**config.mk**
```make
export PLATFORM = ihp-sg13g2
export DESIGN_NAME = difftest_runahead_commit_queue
export DESIGN_NICKNAME = d
export VERILOG_FILES = /design/src/rtl/difftest_runahead_commit_queue.sv
export SDC_FILE = /design/constraint.sdc
export NUM_CORES = 1
export LEC_CHECK = 0
export ABC_AREA = 1
export BUFFER_PORTS_ARGS = -buffer_cell sg13g2_buf_2
export CAP_MARGIN = 10
export CORE_AREA = 20 20 394 397
export DETAILED_ROUTE_END_ITERATION = 8
export DIE_AREA = 0 0 414 417
export PLACE_DENSITY = 0.77
export SETUP_SLACK_MARGIN = 0.2
export SYNTH_ARGS = -nofsm -noshare
export SYNTH_HDL_FRONTEND = slang
export SYNTH_SLANG_ARGS = --single-unit
```
**constraint.sdc**
```tcl
create_clock -name io_clock -period 3.4 [get_ports io_clock]
set_input_delay 0.68 -clock io_clock [delete_from_list [all_inputs] [get_ports io_clock]]
set_output_delay 0.68 -clock io_clock [all_outputs]
set_load 0.05 [all_outputs]
```
**src/rtl/difftest_runahead_commit_queue.sv**
```systemverilog
// Multi-channel commit-event queue for run-ahead difftest.
// Accepts a whole cycle of events or none, tagging each with a sequence index.
module difftest_runahead_commit_queue #(
  parameter int NUM_CH = 2,
  parameter int DEPTH  = 8,
  parameter int PC_W   = 64,
  localparam int AW    = $clog2(DEPTH),
  localparam int CW    = AW + 1
) (
  input  logic                   io_clock,
  input  logic                   io_reset,
  input  logic [7:0]             io_coreid,
  input  logic                   io_flush,
  input  logic [NUM_CH-1:0]      io_in_valid,
  input  logic [NUM_CH*PC_W-1:0] io_in_pc,
  output logic                   io_out_valid,
  input  logic                   io_out_ready,
  output logic [7:0]             io_out_coreid,
  output logic [7:0]             io_out_index,
  output logic [PC_W-1:0]        io_out_pc,
  output logic [CW-1:0]          io_count,
  output logic                   io_overflow,
  output logic [15:0]            io_drop_cnt
);

  logic [PC_W-1:0] pc_mem  [DEPTH];
  logic [7:0]      idx_mem [DEPTH];
  logic [7:0]      cid_mem [DEPTH];

  logic [AW-1:0] head_q, head_d;
  logic [AW-1:0] tail_q, tail_d;
  logic [CW-1:0] count_q, count_d;
  logic [7:0]    seq_q, seq_d;
  logic          overflow_q, overflow_d;
  logic [15:0]   drop_cnt_q, drop_cnt_d;

  logic              deq;
  logic              accept;
  logic              drop;
  logic [CW-1:0]     n;
  logic [CW-1:0]     n_acc;
  logic [CW-1:0]     free;
  logic [CW-1:0]     off;
  logic [16:0]       dsum;
  logic [NUM_CH-1:0] wr_en;
  logic [AW-1:0]     wr_addr [NUM_CH];
  logic [7:0]        wr_idx  [NUM_CH];

  assign io_out_valid  = count_q != '0;
  assign io_out_pc     = pc_mem[head_q];
  assign io_out_index  = idx_mem[head_q];
  assign io_out_coreid = cid_mem[head_q];
  assign io_count      = count_q;
  assign io_overflow   = overflow_q;
  assign io_drop_cnt   = drop_cnt_q;

  always_comb begin
    deq = io_out_valid && io_out_ready;
    n = '0;
    for (int k = 0; k < NUM_CH; k++) n = n + CW'(io_in_valid[k]);
    free   = CW'(DEPTH) - count_q + CW'(deq);
    accept = !io_flush && (n <= free);
    drop   = !io_flush && (n > free);
    n_acc  = accept ? n : '0;

    // Valid channels pack densely into tail slots in channel order
    off = '0;
    for (int k = 0; k < NUM_CH; k++) begin
      wr_en[k]   = accept && io_in_valid[k];
      wr_addr[k] = tail_q + off[AW-1:0];
      wr_idx[k]  = seq_q + 8'(off);
      off        = off + CW'(io_in_valid[k]);
    end

    head_d  = head_q + AW'(deq);
    tail_d  = tail_q + n_acc[AW-1:0];
    count_d = count_q + n_acc - CW'(deq);
    seq_d   = seq_q + 8'(n_acc);
    if (io_flush) begin
      head_d  = head_q;
      tail_d  = head_q;
      count_d = '0;
    end

    dsum       = {1'b0, drop_cnt_q} + 17'(n);
    overflow_d = overflow_q | drop;
    drop_cnt_d = drop_cnt_q;
    if (drop) drop_cnt_d = dsum[16] ? 16'hFFFF : dsum[15:0];
  end

  always_ff @(posedge io_clock) begin
    if (io_reset) begin
      head_q     <= '0;
      tail_q     <= '0;
      count_q    <= '0;
      seq_q      <= '0;
      overflow_q <= 1'b0;
      drop_cnt_q <= '0;
    end else begin
      head_q     <= head_d;
      tail_q     <= tail_d;
      count_q    <= count_d;
      seq_q      <= seq_d;
      overflow_q <= overflow_d;
      drop_cnt_q <= drop_cnt_d;
    end
  end

  always_ff @(posedge io_clock) begin
    for (int k = 0; k < NUM_CH; k++) begin
      if (wr_en[k]) begin
        pc_mem[wr_addr[k]]  <= io_in_pc[k*PC_W +: PC_W];
        idx_mem[wr_addr[k]] <= wr_idx[k];
        cid_mem[wr_addr[k]] <= io_coreid;
      end
    end
  end

endmodule

```
# [Word level (Yosys, flattened, before mapping)]
# Memory sizes are Yosys's and may differ from the RTL's. A register that Yosys moved wholly into a read port is not among the register bits.
# Cells that the tools add are included.
# W data, S select, Z words.
[classes] add_sub_neg=11 muxes=13 order_cmp=2 n_bitwise=1 n_reduce_logical=8
[op_table] cell="$mux W3" n=7
[op_table] cell="$add A16 B2 Y17" n=1
[op_table] cell="$mux W16" n=1
[op_table] cell="$add A8 B1 Y8" n=1
[op_table] cell="$add A8 B4 Y8" n=1
[op_table] cell="$add A3 B1 Y3" n=2
[op_table] cell="$logic_and A1 B1 Y1" n=5
[op_table] cell="$add A4 B1 Y4" n=1
[op_table] cell="$add A4 B4 Y4" n=1
[op_table] cell="$gt A4 B4 Y1" n=1
[op_table] cell="$le A4 B4 Y1" n=1
[op_table] cell="$mux W1" n=4
[op_table] cell="$mux W4" n=1
[op_table] cell="$reduce_bool A4 Y1" n=1
[op_table] cell="$sub A4 B1 Y4" n=1
[op_table] cell="$sub A4 B4 Y4 const A" n=1
[op_table] cell="$add A3 B3 Y3" n=1
[op_table] cell="$add A1 B1 Y2" n=1
[op_table] cell="$reduce_or A2 Y1" n=1
[op_table] cell="$logic_not A1 Y1" n=1
[op_table] cell="$or A1 B1 Y1" n=1
[word_totals] inputBits=142 regBits=35 memories=3 mem_bits_rw=640 elab_cells=44 output_inout_bits=102
[memory_table] memory="pc_mem" depth=8 word_bits=64 rd=1 rd_clocked_by_memory_dff=1 write_ports=2 line="26" text="logic [PC_W-1:0] pc_mem [DEPTH];"
[memory_table] memory="cid_mem" depth=8 word_bits=8 rd=1 rd_clocked_by_memory_dff=1 write_ports=2 line="28" text="logic [7:0] cid_mem [DEPTH];"
[memory_table] memory="idx_mem" depth=8 word_bits=8 rd=1 rd_clocked_by_memory_dff=1 write_ports=2 line="27" text="logic [7:0] idx_mem [DEPTH];"

# [Longest topological paths before layout]
# Gate-level depths: netlist of run 1.
[depth] ltp_word=8 depth_mapped=18 mapped_depth_nobuf=15

# [Worst setup path after synthesis of run 1]
# OpenSTA, ideal clock, no wires.
[synth_timing] path_kind="input port to flip-flop" start="input port io_in_valid[0]" end="memory pc_mem[7][59]" stages=18 setup_time_ps=128 path_buffers=7 required_ps=3272 arrival_time_ps=1970 setup_slack_ps=1302 path_cell_list="buf_16 -> xnor2_1 -> nand2_2 -> nand2_2 -> nand2_2 -> nand2_2 -> nand2_1 -> nor2b_1 -> buf_4 -> nand3_1 -> buf_4 -> nand2_2 -> buf_8 -> inv_2 -> buf_8 -> buf_8 -> buf_8 -> a22oi_1"
[synth_rtl] element="start: declaration" line="14" text="input logic [NUM_CH-1:0] io_in_valid,"
[synth_rtl] element="end: declaration" line="26"

==> impl_table.tex, run 1 <==
\begin{tabular}{lr}
\hline
Metric & Value \\
\hline
\multicolumn{2}{l}{\textbf{Floorplanning}} \\
\quad Die boundary width & 414 µm \\
\quad Floorplan row count & 99 \\
\quad Vertical die dimension & 417 µm \\
\quad Die area & 172600 µm² \\
\quad Well-tap cell count & 0 \\
\quad Core footprint & 139700 µm² \\
\quad Number of primary I/O pins & 244 \\
\quad Effective utilization at floorplan & 0.4969 \\
\multicolumn{2}{l}{\textbf{Flow run}} \\
\quad Count of max-cap constraint violations & 0 \\
\multicolumn{2}{l}{\textbf{Synthesis}} \\
\quad Register area share after synthesis & 0.4784 \\
\quad Number of instances in the synthesized netlist & 4937 \\
\quad Synth area leader & dfrbpq\_1 \\
\quad Dominant register cell in the synthesized netlist & dfrbpq\_1 \\
\quad Flop and latch count out of synthesis & 678 \\
\quad Synthesis Warnings & 1 \\
\quad Post-synthesis cell type count & 35 \\
\quad Synth top area share & 0.4784 \\
\quad Commonest cells in the netlist & nand2\_1, inv\_1, a21oi\_1 \\
\quad Most common cell in the netlist & nand2\_1 \\
\quad Average instance area after synthesis & 14.07 µm² \\
\quad Syn Std Cell Area & 69440 µm² \\
\quad Synth top area cells & dfrbpq\_1, a21oi\_1, nand2\_1, a22oi\_1, o21ai\_1 \\
\multicolumn{2}{l}{\textbf{Clock tree}} \\
\quad H-tree level count & 4 \\
\quad Clock root buffer & buf\_16 \\
\quad Number of buffers inserted during clock tree synthesis & 102 \\
\quad Worst-skew pair later-pin latency & 0.35 ns \\
\quad CTS tree & built \\
\quad Clock Sink Count & 678 \\
\quad CTS clk-pin slew, worst paths & 0.02 ns \\
\quad Number of buffers between clock root and the deepest sink & 3 \\
\multicolumn{2}{l}{\textbf{Final layout}} \\
\quad Fraction of the core area covered by cells at the end of the flow & 0.5779 \\
\quad Number of non-filler instances in the completed layout & 6021 \\
\quad Total number of nets in the final design & 6153 \\
\quad Footprint of the flip-flops and latches & 33220 µm² \\
\quad Share of cells above drive strength 1 & 0.07657 \\
\quad Layout filler cell count & 7695 \\
\quad Multi-input combinational cell area & 26580 µm² \\
\quad Design Area, Final & 80760 µm² \\
\quad Layout overhead on the synthesized area & 16.29\% \\
\quad Antenna cells & 0 \\
\multicolumn{2}{l}{\textbf{Power}} \\
\quad Reported net switching power & 6.309 mW \\
\quad Max IR drop VDD & 9.104 mV \\
\quad Pleak & 4112 nW \\
\quad Combinational Power Share & 0.183 \\
\quad Cell Int Power & 20.79 mW \\
\quad Post-layout total power & 27.11 mW \\
\quad Clock share of power & 0.271 \\
\quad Seq pwr share & 0.546 \\
\quad Net switching share of the total power & 0.2327 \\
\quad Total power density per cell area & 335.7 nW/µm² \\
\multicolumn{2}{l}{\textbf{Global route}} \\
\quad Via count of the first global-routing pass & 34.73k \\
\quad Maximum number of pins on one net before global-route repair & 17 \\
\quad Wire length of the first global-routing pass & 247600 µm \\
\quad Number of antenna violations at the first check in global routing & 0 \\
\quad Overflow left after global routing & 0 \\
\quad Global Route Usage Sum & 0.1205 \\
\multicolumn{2}{l}{\textbf{Drt}} \\
\quad Via total after detailed routing & 36.49k \\
\quad Count of antenna-violating nets left after detailed routing & 0 \\
\quad Post-route DRC violation count & 0 \\
\quad Number of optimization iterations in the first detailed-route pass & 7 \\
\quad Metal4 layer wire length in the routed design & 10600 µm \\
\quad Routed wl Metal3 & 73460 µm \\
\quad Via density per instance & 6.061 \\
\quad Average routed wire per standard cell & 27.25 µm \\
\quad Detailed router's first-iteration violation count & 2520 \\
\quad DRT Wirelength & 164100 µm \\
\quad Wl on Metal2 & 79650 µm \\
\multicolumn{2}{l}{\textbf{Critical path}} \\
\quad Critical path fanouts, max & 8 \\
\quad Required time at the endpoint of the critical path & 2.72 ns \\
\quad Worst endpoint data arrival time & 2.16 ns \\
\quad Origin of the critical flop-to-flop path & io\_count[2] \\
\quad Capturing element type of the critical path & primary output \\
\quad WS Path Type & register to primary output \\
\quad Kind of launch point of the worst setup path & register \\
\multicolumn{2}{l}{\textbf{Timing}} \\
\quad Pins over their fanout limit & 1 \\
\quad Slew of the pin with the lowest slew margin & 0.6563 ns \\
\quad Rel. slew slack & 0.7383 \\
\quad Pins over their slew limit & 0 \\
\quad Number of hold-slack violations in the final timing report & 0 \\
\quad Setup Viol. Count Final & 0 \\
\quad Peak clock frequency supported by timing & 351.9 MHz \\
\quad Final worst-path setup slack & 0.5580 ns \\
\quad Setup repair after global routing missed its margin & false \\
\quad Setup Total Neg Slack & 0 ns \\
\quad Crit share post-route & 0.8359 \\
\quad Min Hold Slack & 0.2912 ns \\
\quad Post-layout minimum cycle time & 2.842 ns \\
\quad Final Skew & 0.009309 ns \\
\multicolumn{2}{l}{\textbf{Placement}} \\
\quad Number of instances in the placed design & 5907 \\
\quad Routability congestion estimate & 0.5121 \\
\quad Worst slack at placement & 0.2052 ns \\
\quad Half-perimeter wire length after placement & 126800 µm \\
\quad Quantity of I/O buffers inserted on ports & 243 \\
\quad Cell Area, Placed & 75620 µm² \\
\multicolumn{2}{l}{\textbf{Status}} \\
\quad Violated checks & fanout limit \\
\quad Run status & complete, but fails checks \\
\multicolumn{2}{l}{\textbf{Worst hold path}} \\
\quad Worst min path class & register to register \\
\quad Beginning of the worst hold path & cid\_mem[4][4] \\
\hline
\end{tabular}
==> worst max-delay path: stages (launching register included) <==
cell and delay [ns]:
dfrbpq_2 0.29, buf_1 0.16, buf_1 0.20, buf_1 0.23
buf_1 0.24, buf_1 0.23, nand2_1 0.12, a21oi_1 0.09
a22oi_1 0.10, buf_2 0.16
==> registers in the layout, indices dropped and copies added (netlist names), named ones only <==
signal and cells:
tail_q 3, pc_mem 512, io_overflow 1, idx_mem 64
io_count 4, head_q 3, io_drop_cnt 16, cid_mem 64
seq_q 8
==> cells by family (layout without fill, tap and decap cells) <==
group | count (synthesis) | in the layout | synth area share
AOI/OAI and AO/OA | 1908 | 1908 | 0.2644
xor gates and xnor gates | 20 | 20 | 0.004182
buffers and inverters | 1292 | 1699 | 0.1389
DFF | 678 | 678 | 0.4784
muxes | 12 | 12 | 0.003136
other | 1 | 678 | 0.0001045
and+or+nand+nor | 1026 | 1026 | 0.1109
==> final timing paths <==
kind | endpoint | slack [ns] | cells after the start
worst max-delay path | io_out_pc[16] | 0.56 | 9
worst max register to register | pc_mem[5][34] | 0.86 | 17
worst min-delay path | cid_mem[4][4] | 0.29 | 2
worst min register to register | cid_mem[4][4] | 0.29 | 2
==> cells in the final DEF (no fill, tap or decap), types with 16 or more instances in the layout <==
cell      netlist  final
buf_1         324    536
xnor2_1        17     17
buf_16          2    113
nor3_1         16     16
dfrbpq_1      678    677
a22oi_1       568    568
o21ai_1       604    604
nand2_1       880    880
tiehi           1    678
buf_2         105    288
nor2_1         58     58
a21oi_1       729    729
nand3_1        27     27
inv_1         733    733
==> metal layers <==
metal,vias to the layer above,share of wire,GRT usage
Metal1,18390,-,-
Metal2,16500,0.49,0.2915
Metal3,1578,0.45,0.1961
Metal4,28,0.065,0.003588
Metal5,-,0.0023,0.0004511
==> cell type report <==
class | instances | area share
multi-input combinational | 2966 | 0.3291
tie | 678 | 0.06093
timing repair buffer | 842 | 0.08466
clock buffer | 113 | 0.06347
inverter | 743 | 0.05039
sequential | 678 | 0.4113
clock inverter | 1 | 0.00008987
==> power by group through the flow <==
stage / clock, mW / combinational [mW] / sequential, mW
5_1_grt: 7.65 / 5.50 / 14.9
3_5_place_dp: 0 / 4.90 / 14.9
6_report: 7.34 / 4.96 / 14.8
4_1_cts: 7.36 / 4.94 / 14.8
3_3_place_gp: 0 / 4.77 / 14.8
2_1_floorplan: 0 / 3.55 / 14.7
==> what timing repair did <==
item / CTS / global route
endpoints found under the setup margin: 0 / 1
setup buffers: 0 / 0
resized for setup: 0 / 1
endpoints found under the hold margin: 0 / 0
hold buffers: 0 / 0
Note: power is estimated with default switching activity, not from simulation.
==> inputs of run 2 (changes only) <==
Clock period 3.4 ns to 2.7 ns, I/O delays scaled along.
==> run 2 against run 1 <==
The run still ends with fanout limit unresolved. Final cell count up 0.51%. Total power is 26% higher. Register-to-register slack worse by 0.34 ns. Clock skew up 0.0012 ns. Critical endpoint is now io_out_pc[9]. Die area unchanged. Worst hold slack got worse by 0.0070 ns.
==> impl_table.tex, run 2 (synthesis gave the netlist of run 1 again) <==
\begin{tabular}{lr}
\hline
Metric & Value \\
\hline
\multicolumn{2}{l}{\textbf{Placement}} \\
\quad Half-perimeter wire length after placement & 129200 µm \\
\quad Number of instances in the placed design & 5938 \\
\quad Quantity of I/O buffers inserted on ports & 243 \\
\quad Routability congestion estimate & 0.5080 \\
\quad Cell Area, Placed & 76200 µm² \\
\multicolumn{2}{l}{\textbf{Power}} \\
\quad Combinational Power Share & 0.186 \\
\quad Clock share of power & 0.269 \\
\quad Net switching share of the total power & 0.2333 \\
\quad Total power density per cell area & 420.0 nW/µm² \\
\quad Post-layout total power & 34.24 mW \\
\quad Cell Int Power & 26.25 mW \\
\quad Seq pwr share & 0.545 \\
\quad Reported net switching power & 7.990 mW \\
\quad Pleak & 4098 nW \\
\quad Max IR drop VDD & 13.18 mV \\
\multicolumn{2}{l}{\textbf{Drt}} \\
\quad Number of optimization iterations in the first detailed-route pass & 5 \\
\quad DRT Wirelength & 166100 µm \\
\quad Via total after detailed routing & 36.57k \\
\quad Count of antenna-violating nets left after detailed routing & 0 \\
\quad Post-route DRC violation count & 0 \\
\quad Average routed wire per standard cell & 27.44 µm \\
\quad Via density per instance & 6.042 \\
\quad Detailed router's first-iteration violation count & 2541 \\
\multicolumn{2}{l}{\textbf{Worst hold path}} \\
\quad Worst min path class & register to register \\
\quad Depth of the worst hold-timing path & 2 \\
\quad Beginning of the worst hold path & cid\_mem[4][5] \\
\quad Worst hold endpoint & cid\_mem[4][5] \\
\multicolumn{2}{l}{\textbf{Timing}} \\
\quad Peak clock frequency supported by timing & 429.2 MHz \\
\quad Setup Viol. Count Final & 0 \\
\quad Number of hold-slack violations in the final timing report & 0 \\
\quad Setup Total Neg Slack & 0 ns \\
\quad Pins over their slew limit & 0 \\
\quad Min Hold Slack & 0.2843 ns \\
\quad Pins over their fanout limit & 1 \\
\quad Rel. slew slack & 0.7856 \\
\quad Setup repair after global routing missed its margin & true \\
\quad Post-layout minimum cycle time & 2.330 ns \\
\quad Slew of the pin with the lowest slew margin & 0.5375 ns \\
\quad Crit share post-route & 0.8630 \\
\quad Final Skew & 0.01052 ns \\
\multicolumn{2}{l}{\textbf{Critical path}} \\
\quad Sequence of cells on the critical path & inv\_2, buf\_1, buf\_1, buf\_1, a21oi\_1, a21oi\_1, a22oi\_1, buf\_2 \\
\quad Critical path fanouts, max & 8 \\
\quad Kind of launch point of the worst setup path & register \\
\quad Worst reg2reg path depth & 16 \\
\quad Crit-path leading delay family & buffers and inverters \\
\quad Worst setup slack for register-to-register paths & 0.52 ns \\
\quad Capturing element type of the critical path & primary output \\
\quad Origin of the critical flop-to-flop path & io\_count[3] \\
\quad Worst path slowest cell & buf\_1 \\
\quad Worst endpoint data arrival time & 1.79 ns \\
\quad WS Path Type & register to primary output \\
\quad Cell repeated most along the worst path & buf\_1 \\
\quad Buffers and inverters on the worst path & 5 \\
\quad End of the worst register-to-register path & pc\_mem[5][0] \\
\quad Required time at the endpoint of the critical path & 2.16 ns \\
\quad Largest stage delay on the critical path & 0.24 ns \\
\multicolumn{2}{l}{\textbf{Final layout}} \\
\quad Commonest non-fill, non-tap cell in the layout & nand2\_1 \\
\quad Design Area, Final & 81530 µm² \\
\quad Antenna cells & 0 \\
\quad Share of cells above drive strength 1 & 0.09303 \\
\quad Layout overhead on the synthesized area & 17.41\% \\
\quad Total number of nets in the final design & 6184 \\
\quad Number of non-filler instances in the completed layout & 6052 \\
\quad Number of flip-flops in the largest register & 512 \\
\quad Commonest cells after routing, fill and taps aside & nand2\_1, inv\_1, a21oi\_1 \\
\multicolumn{2}{l}{\textbf{Global route}} \\
\quad Maximum number of pins on one net before global-route repair & 17 \\
\quad Overflow left after global routing & 0 \\
\quad Global Route Usage Sum & 0.1224 \\
\quad Via count of the first global-routing pass & 35.62k \\
\quad Wire length of the first global-routing pass & 252000 µm \\
\quad Number of antenna violations at the first check in global routing & 0 \\
\multicolumn{2}{l}{\textbf{Status}} \\
\quad Run status & complete, but fails checks \\
\quad Violated checks & fanout limit \\
\multicolumn{2}{l}{\textbf{Floorplanning}} \\
\quad Core footprint & 139700 µm² \\
\quad Die area & 172600 µm² \\
\quad Effective utilization at floorplan & 0.4969 \\
\quad Vertical die dimension & 417 µm \\
\quad Well-tap cell count & 0 \\
\quad Floorplan row count & 99 \\
\quad Die boundary width & 414 µm \\
\quad Number of primary I/O pins & 244 \\
\multicolumn{2}{l}{\textbf{Clock tree}} \\
\quad CTS tree & built \\
\quad Post-CTS Repair Setup Buffers & 0 \\
\quad Clock Sink Count & 678 \\
\quad H-tree level count & 4 \\
\quad CTS clk-pin slew, worst paths & 0.02 ns \\
\quad Number of buffers inserted during clock tree synthesis & 102 \\
\quad Worst-skew pair later-pin latency & 0.35 ns \\
\quad Clock root buffer & buf\_16 \\
\quad Hold\_buf cts & 0 \\
\quad Number of buffers between clock root and the deepest sink & 3 \\
\multicolumn{2}{l}{\textbf{Flow run}} \\
\quad Count of max-cap constraint violations & 0 \\
\hline
\end{tabular}
## run 2: changes by cell type in the layout (fill, tap and decap cells not counted), moves of 16 or more
cell,previous run,this run
buf_1,536,469
buf_8,8,24
buf_2,288,346
buf_4,10,34
## run 2: how the worst max path moves through the flow
stage,from,to,slack (ns),cells after the start
2_1_floorplan,io_in_valid[0],pc_mem[7][59],0.74,18
3_3_place_gp,io_in_valid[0],pc_mem[2][4],0.17,14
3_5_place_dp,io_in_valid[0],pc_mem[1][14],0.11,15
4_1_cts,register,io_out_pc[45],0.18,8
5_1_grt,register,io_out_pc[30],0.19,8
6_report,register,io_out_pc[9],0.37,8
## run 2: timing repair
action,4_1_cts,5_1_grt
endpoints found under the setup margin,69,54
endpoints found under the hold margin,0,0
gates resized for setup,17,45
pin swaps,1,5
## run 2: metal layers
metal,wire length (µm),GRT usage,part of all wire
Metal4,9914,0.004686,0.060
Metal2,81100,0.2942,0.49
Metal5,234,0,0.0014
Metal3,74830,0.2002,0.45
## run 2: final cells by class
class | count | area [µm²]
fill | 7581 | 58220
sequential | 678 | 33220
multi-input combinational | 2966 | 26580
timing repair buffer | 873 | 7602
clock buffer | 113 | 5126
tie | 678 | 4921
inverter | 743 | 4073
clock inverter | 1 | 7.258
## run 2: power by group through the flow
stage / clock network (mW) / logic (mW) / registers, mW
2_1_floorplan: 0 / 4.47 / 18.5
3_3_place_gp: 0 / 6.05 / 18.6
3_5_place_dp: 0 / 6.23 / 18.7
4_1_cts: 9.25 / 6.30 / 18.7
5_1_grt: 9.60 / 7.06 / 18.8
6_report: 9.21 / 6.38 / 18.7
## run 2: worst reg2reg max path, delay by kind of cell, from the launching register on
family          cells  stage delay [ns]
flops               1             0.23
buf+inv             4             0.62
simple gates       10             1.02
compound gates      2             0.17
## run 2: stage by stage
step | util | setup slack (ns)
floorplan | - | 0.7420
global route | 0.5834 | 0.1890
detailed placement | 0.5453 | 0.1127
finish | 0.5834 | 0.3699
global placement | 0.5453 | 0.1664
CTS | 0.5824 | 0.1797
==> inputs of run 3 (changes only) <==
Settings changed: MAX_ROUTING_LAYER from default to Metal4.
==> run 3 against run 2 <==
The run still ends with fanout limit unresolved. Clock power barely moved. Combinational power barely moved. Critical path depth did not move. Sequential share of layout area barely moved. First-iteration DRC count rose by 0.63%. Final cell count did not move. Sequential power barely moved. Die area did not move. Clock-buffer cell count did not move. Flip-flop and latch count did not move. Routed wire length fell by 0.11%. Clock skew rose by 0.0038 ns. Largest power group unchanged.
==> impl_table.tex, run 3 (synthesis gave the netlist of run 1 again) <==
\begin{tabular}{lr}
\hline
Metric & Value \\
\hline
\multicolumn{2}{l}{\textbf{Placement}} \\
\quad Quantity of I/O buffers inserted on ports & 243 \\
\quad Number of instances in the placed design & 5938 \\
\quad Half-perimeter wire length after placement & 129200 µm \\
\quad Routability congestion estimate & 0.6291 \\
\multicolumn{2}{l}{\textbf{Critical path}} \\
\quad Largest stage delay on the critical path & 0.27 ns \\
\quad Worst endpoint data arrival time & 1.82 ns \\
\quad Cell repeated most along the worst path & buf\_1 \\
\quad Capturing element type of the critical path & primary output \\
\quad Total number of cells along the worst setup path & 8 \\
\quad Sequence of cells on the critical path & buf\_1, buf\_2, buf\_1, buf\_1, a21oi\_1, a22oi\_1, a22oi\_1, buf\_2 \\
\quad Kind of launch point of the worst setup path & register \\
\quad Worst path slowest cell & dfrbpq\_2 \\
\quad Critical path fanouts, max & 8 \\
\quad Buffers and inverters on the worst path & 5 \\
\quad Origin of the critical flop-to-flop path & io\_count[3] \\
\quad Required time at the endpoint of the critical path & 2.16 ns \\
\quad Crit-path leading delay family & buffers and inverters \\
\quad Worst reg2reg path depth & 16 \\
\quad WS Path Type & register to primary output \\
\multicolumn{2}{l}{\textbf{Timing}} \\
\quad Slew of the pin with the lowest slew margin & 0.5412 ns \\
\quad Setup Total Neg Slack & 0 ns \\
\quad Pins over their slew limit & 0 \\
\quad Pins over their fanout limit & 1 \\
\quad Final Skew & 0.01437 ns \\
\quad Number of hold-slack violations in the final timing report & 0 \\
\quad Crit share post-route & 0.8729 \\
\quad Setup repair after global routing missed its margin & true \\
\quad Setup Viol. Count Final & 0 \\
\quad Rel. slew slack & 0.7842 \\
\quad Post-layout minimum cycle time & 2.357 ns \\
\quad Peak clock frequency supported by timing & 424.3 MHz \\
\multicolumn{2}{l}{\textbf{Clock tree}} \\
\quad CTS tree & built \\
\quad Number of buffers inserted during clock tree synthesis & 102 \\
\quad Post-CTS Repair Setup Buffers & 0 \\
\quad Worst-skew pair later-pin latency & 0.36 ns \\
\quad Clock root buffer & buf\_16 \\
\quad Clock Sink Count & 678 \\
\quad CTS clk-pin slew, worst paths & 0.02 ns \\
\quad H-tree level count & 4 \\
\quad Number of buffers between clock root and the deepest sink & 3 \\
\multicolumn{2}{l}{\textbf{Worst hold path}} \\
\quad Depth of the worst hold-timing path & 2 \\
\quad Beginning of the worst hold path & cid\_mem[4][5] \\
\quad Worst min path class & register to register \\
\multicolumn{2}{l}{\textbf{Global route}} \\
\quad Maximum number of pins on one net before global-route repair & 17 \\
\quad Via count of the first global-routing pass & 35.87k \\
\quad Overflow left after global routing & 0 \\
\quad Global Route Usage Sum & 0.1691 \\
\quad Number of antenna violations at the first check in global routing & 0 \\
\quad Wire length of the first global-routing pass & 253100 µm \\
\multicolumn{2}{l}{\textbf{Final layout}} \\
\quad Number of flip-flops in the largest register & 512 \\
\quad Fraction of the core area covered by cells at the end of the flow & 0.5830 \\
\quad Footprint of the flip-flops and latches & 33220 µm² \\
\quad Commonest non-fill, non-tap cell in the layout & nand2\_1 \\
\quad Total number of nets in the final design & 6184 \\
\quad Antenna cells & 0 \\
\quad Share of cells above drive strength 1 & 0.09137 \\
\quad Layout overhead on the synthesized area & 17.32\% \\
\quad Commonest cells after routing, fill and taps aside & nand2\_1, inv\_1, a21oi\_1 \\
\quad Multi-input combinational cell area & 26580 µm² \\
\quad Number of non-filler instances in the completed layout & 6052 \\
\quad Layout filler cell count & 7587 \\
\multicolumn{2}{l}{\textbf{Flow run}} \\
\quad Count of max-cap constraint violations & 0 \\
\multicolumn{2}{l}{\textbf{Power}} \\
\quad Combinational Power Share & 0.186 \\
\quad Reported net switching power & 7.994 mW \\
\quad Cell Int Power & 26.23 mW \\
\quad Total power density per cell area & 420.1 nW/µm² \\
\quad Clock share of power & 0.269 \\
\quad Pleak & 4099 nW \\
\quad Max IR drop VDD & 13.17 mV \\
\quad Net switching share of the total power & 0.2335 \\
\quad Seq pwr share & 0.545 \\
\multicolumn{2}{l}{\textbf{Floorplanning}} \\
\quad Number of primary I/O pins & 244 \\
\quad Core footprint & 139700 µm² \\
\quad Effective utilization at floorplan & 0.4969 \\
\quad Floorplan row count & 99 \\
\quad Well-tap cell count & 0 \\
\quad Die area & 172600 µm² \\
\quad Vertical die dimension & 417 µm \\
\quad Die boundary width & 414 µm \\
\multicolumn{2}{l}{\textbf{Drt}} \\
\quad Via density per instance & 6.044 \\
\quad Via total after detailed routing & 36.58k \\
\quad Number of optimization iterations in the first detailed-route pass & 5 \\
\quad Average routed wire per standard cell & 27.41 µm \\
\quad Count of antenna-violating nets left after detailed routing & 0 \\
\quad Post-route DRC violation count & 0 \\
\quad DRT Wirelength & 165900 µm \\
\quad Detailed router's first-iteration violation count & 2557 \\
\multicolumn{2}{l}{\textbf{Status}} \\
\quad Violated checks & fanout limit \\
\quad Run status & complete, but fails checks \\
\hline
\end{tabular}
## run 3: cell types whose count changed in the layout (fill, tap and decap cells not counted)
cell | before | now
buf_2 | 346 | 339
buf_8 | 24 | 21
buf_1 | 469 | 479
## run 3: per-stage QoR
stage          setup WS, ns  total power [mW]  area (µm²)  hold WS, ns
2_1_floorplan        0.7420             23.02       74360       0.2679
3_3_place_gp         0.1664             24.69       76200       0.2772
3_5_place_dp         0.1127             24.98       76200       0.2809
4_1_cts              0.1797             34.21       81380       0.2886
5_1_grt              0.1447             35.48       81470       0.2989
6_report             0.3431             34.23       81470       0.2849
## run 3: worst paths after layout
path                        end  slack, ns
setup reg to reg   pc_mem[5][0]       0.50
hold / removal    cid_mem[4][5]       0.28
setup / recovery  io_out_pc[16]       0.34
hold reg to reg   cid_mem[4][5]       0.28
## run 3: repair_timing
action	in CTS	in global routing
hold buffers	0	0
gates resized for setup	17	29
pin swaps	1	4
endpoints found under the setup margin	69	50
## run 3: layout make-up
type,count,area share
tie,678,0.06040
clock buffer,113,0.06292
timing repair buffer,873,0.09256
inverter,743,0.05000
clock inverter,1,0.00008908
sequential,678,0.4078
multi-input combinational,2966,0.3263
## run 3: tightest hold or removal path: stages (launching register included)
cell	delay [ns]
dfrbpq_1	0.17
nand2_1	0.04
o21ai_1	0.04
## run 3: power by group through the flow
stage | registers, mW | clock network (mW) | logic, mW
2_1_floorplan | 18.5 | 0 | 4.47
3_3_place_gp | 18.6 | 0 | 6.05
3_5_place_dp | 18.7 | 0 | 6.23
4_1_cts | 18.7 | 9.25 | 6.30
5_1_grt | 18.8 | 9.60 | 7.04
6_report | 18.7 | 9.21 | 6.37
## run 3: per-layer routing
metal	vias up	wire length [µm]	global-route usage
Metal1	18430	-	-
Metal2	16660	80830	0.2949
Metal3	1483	75010	0.2002
Metal4	0	10050	0.004222
Metal5	-	0	-
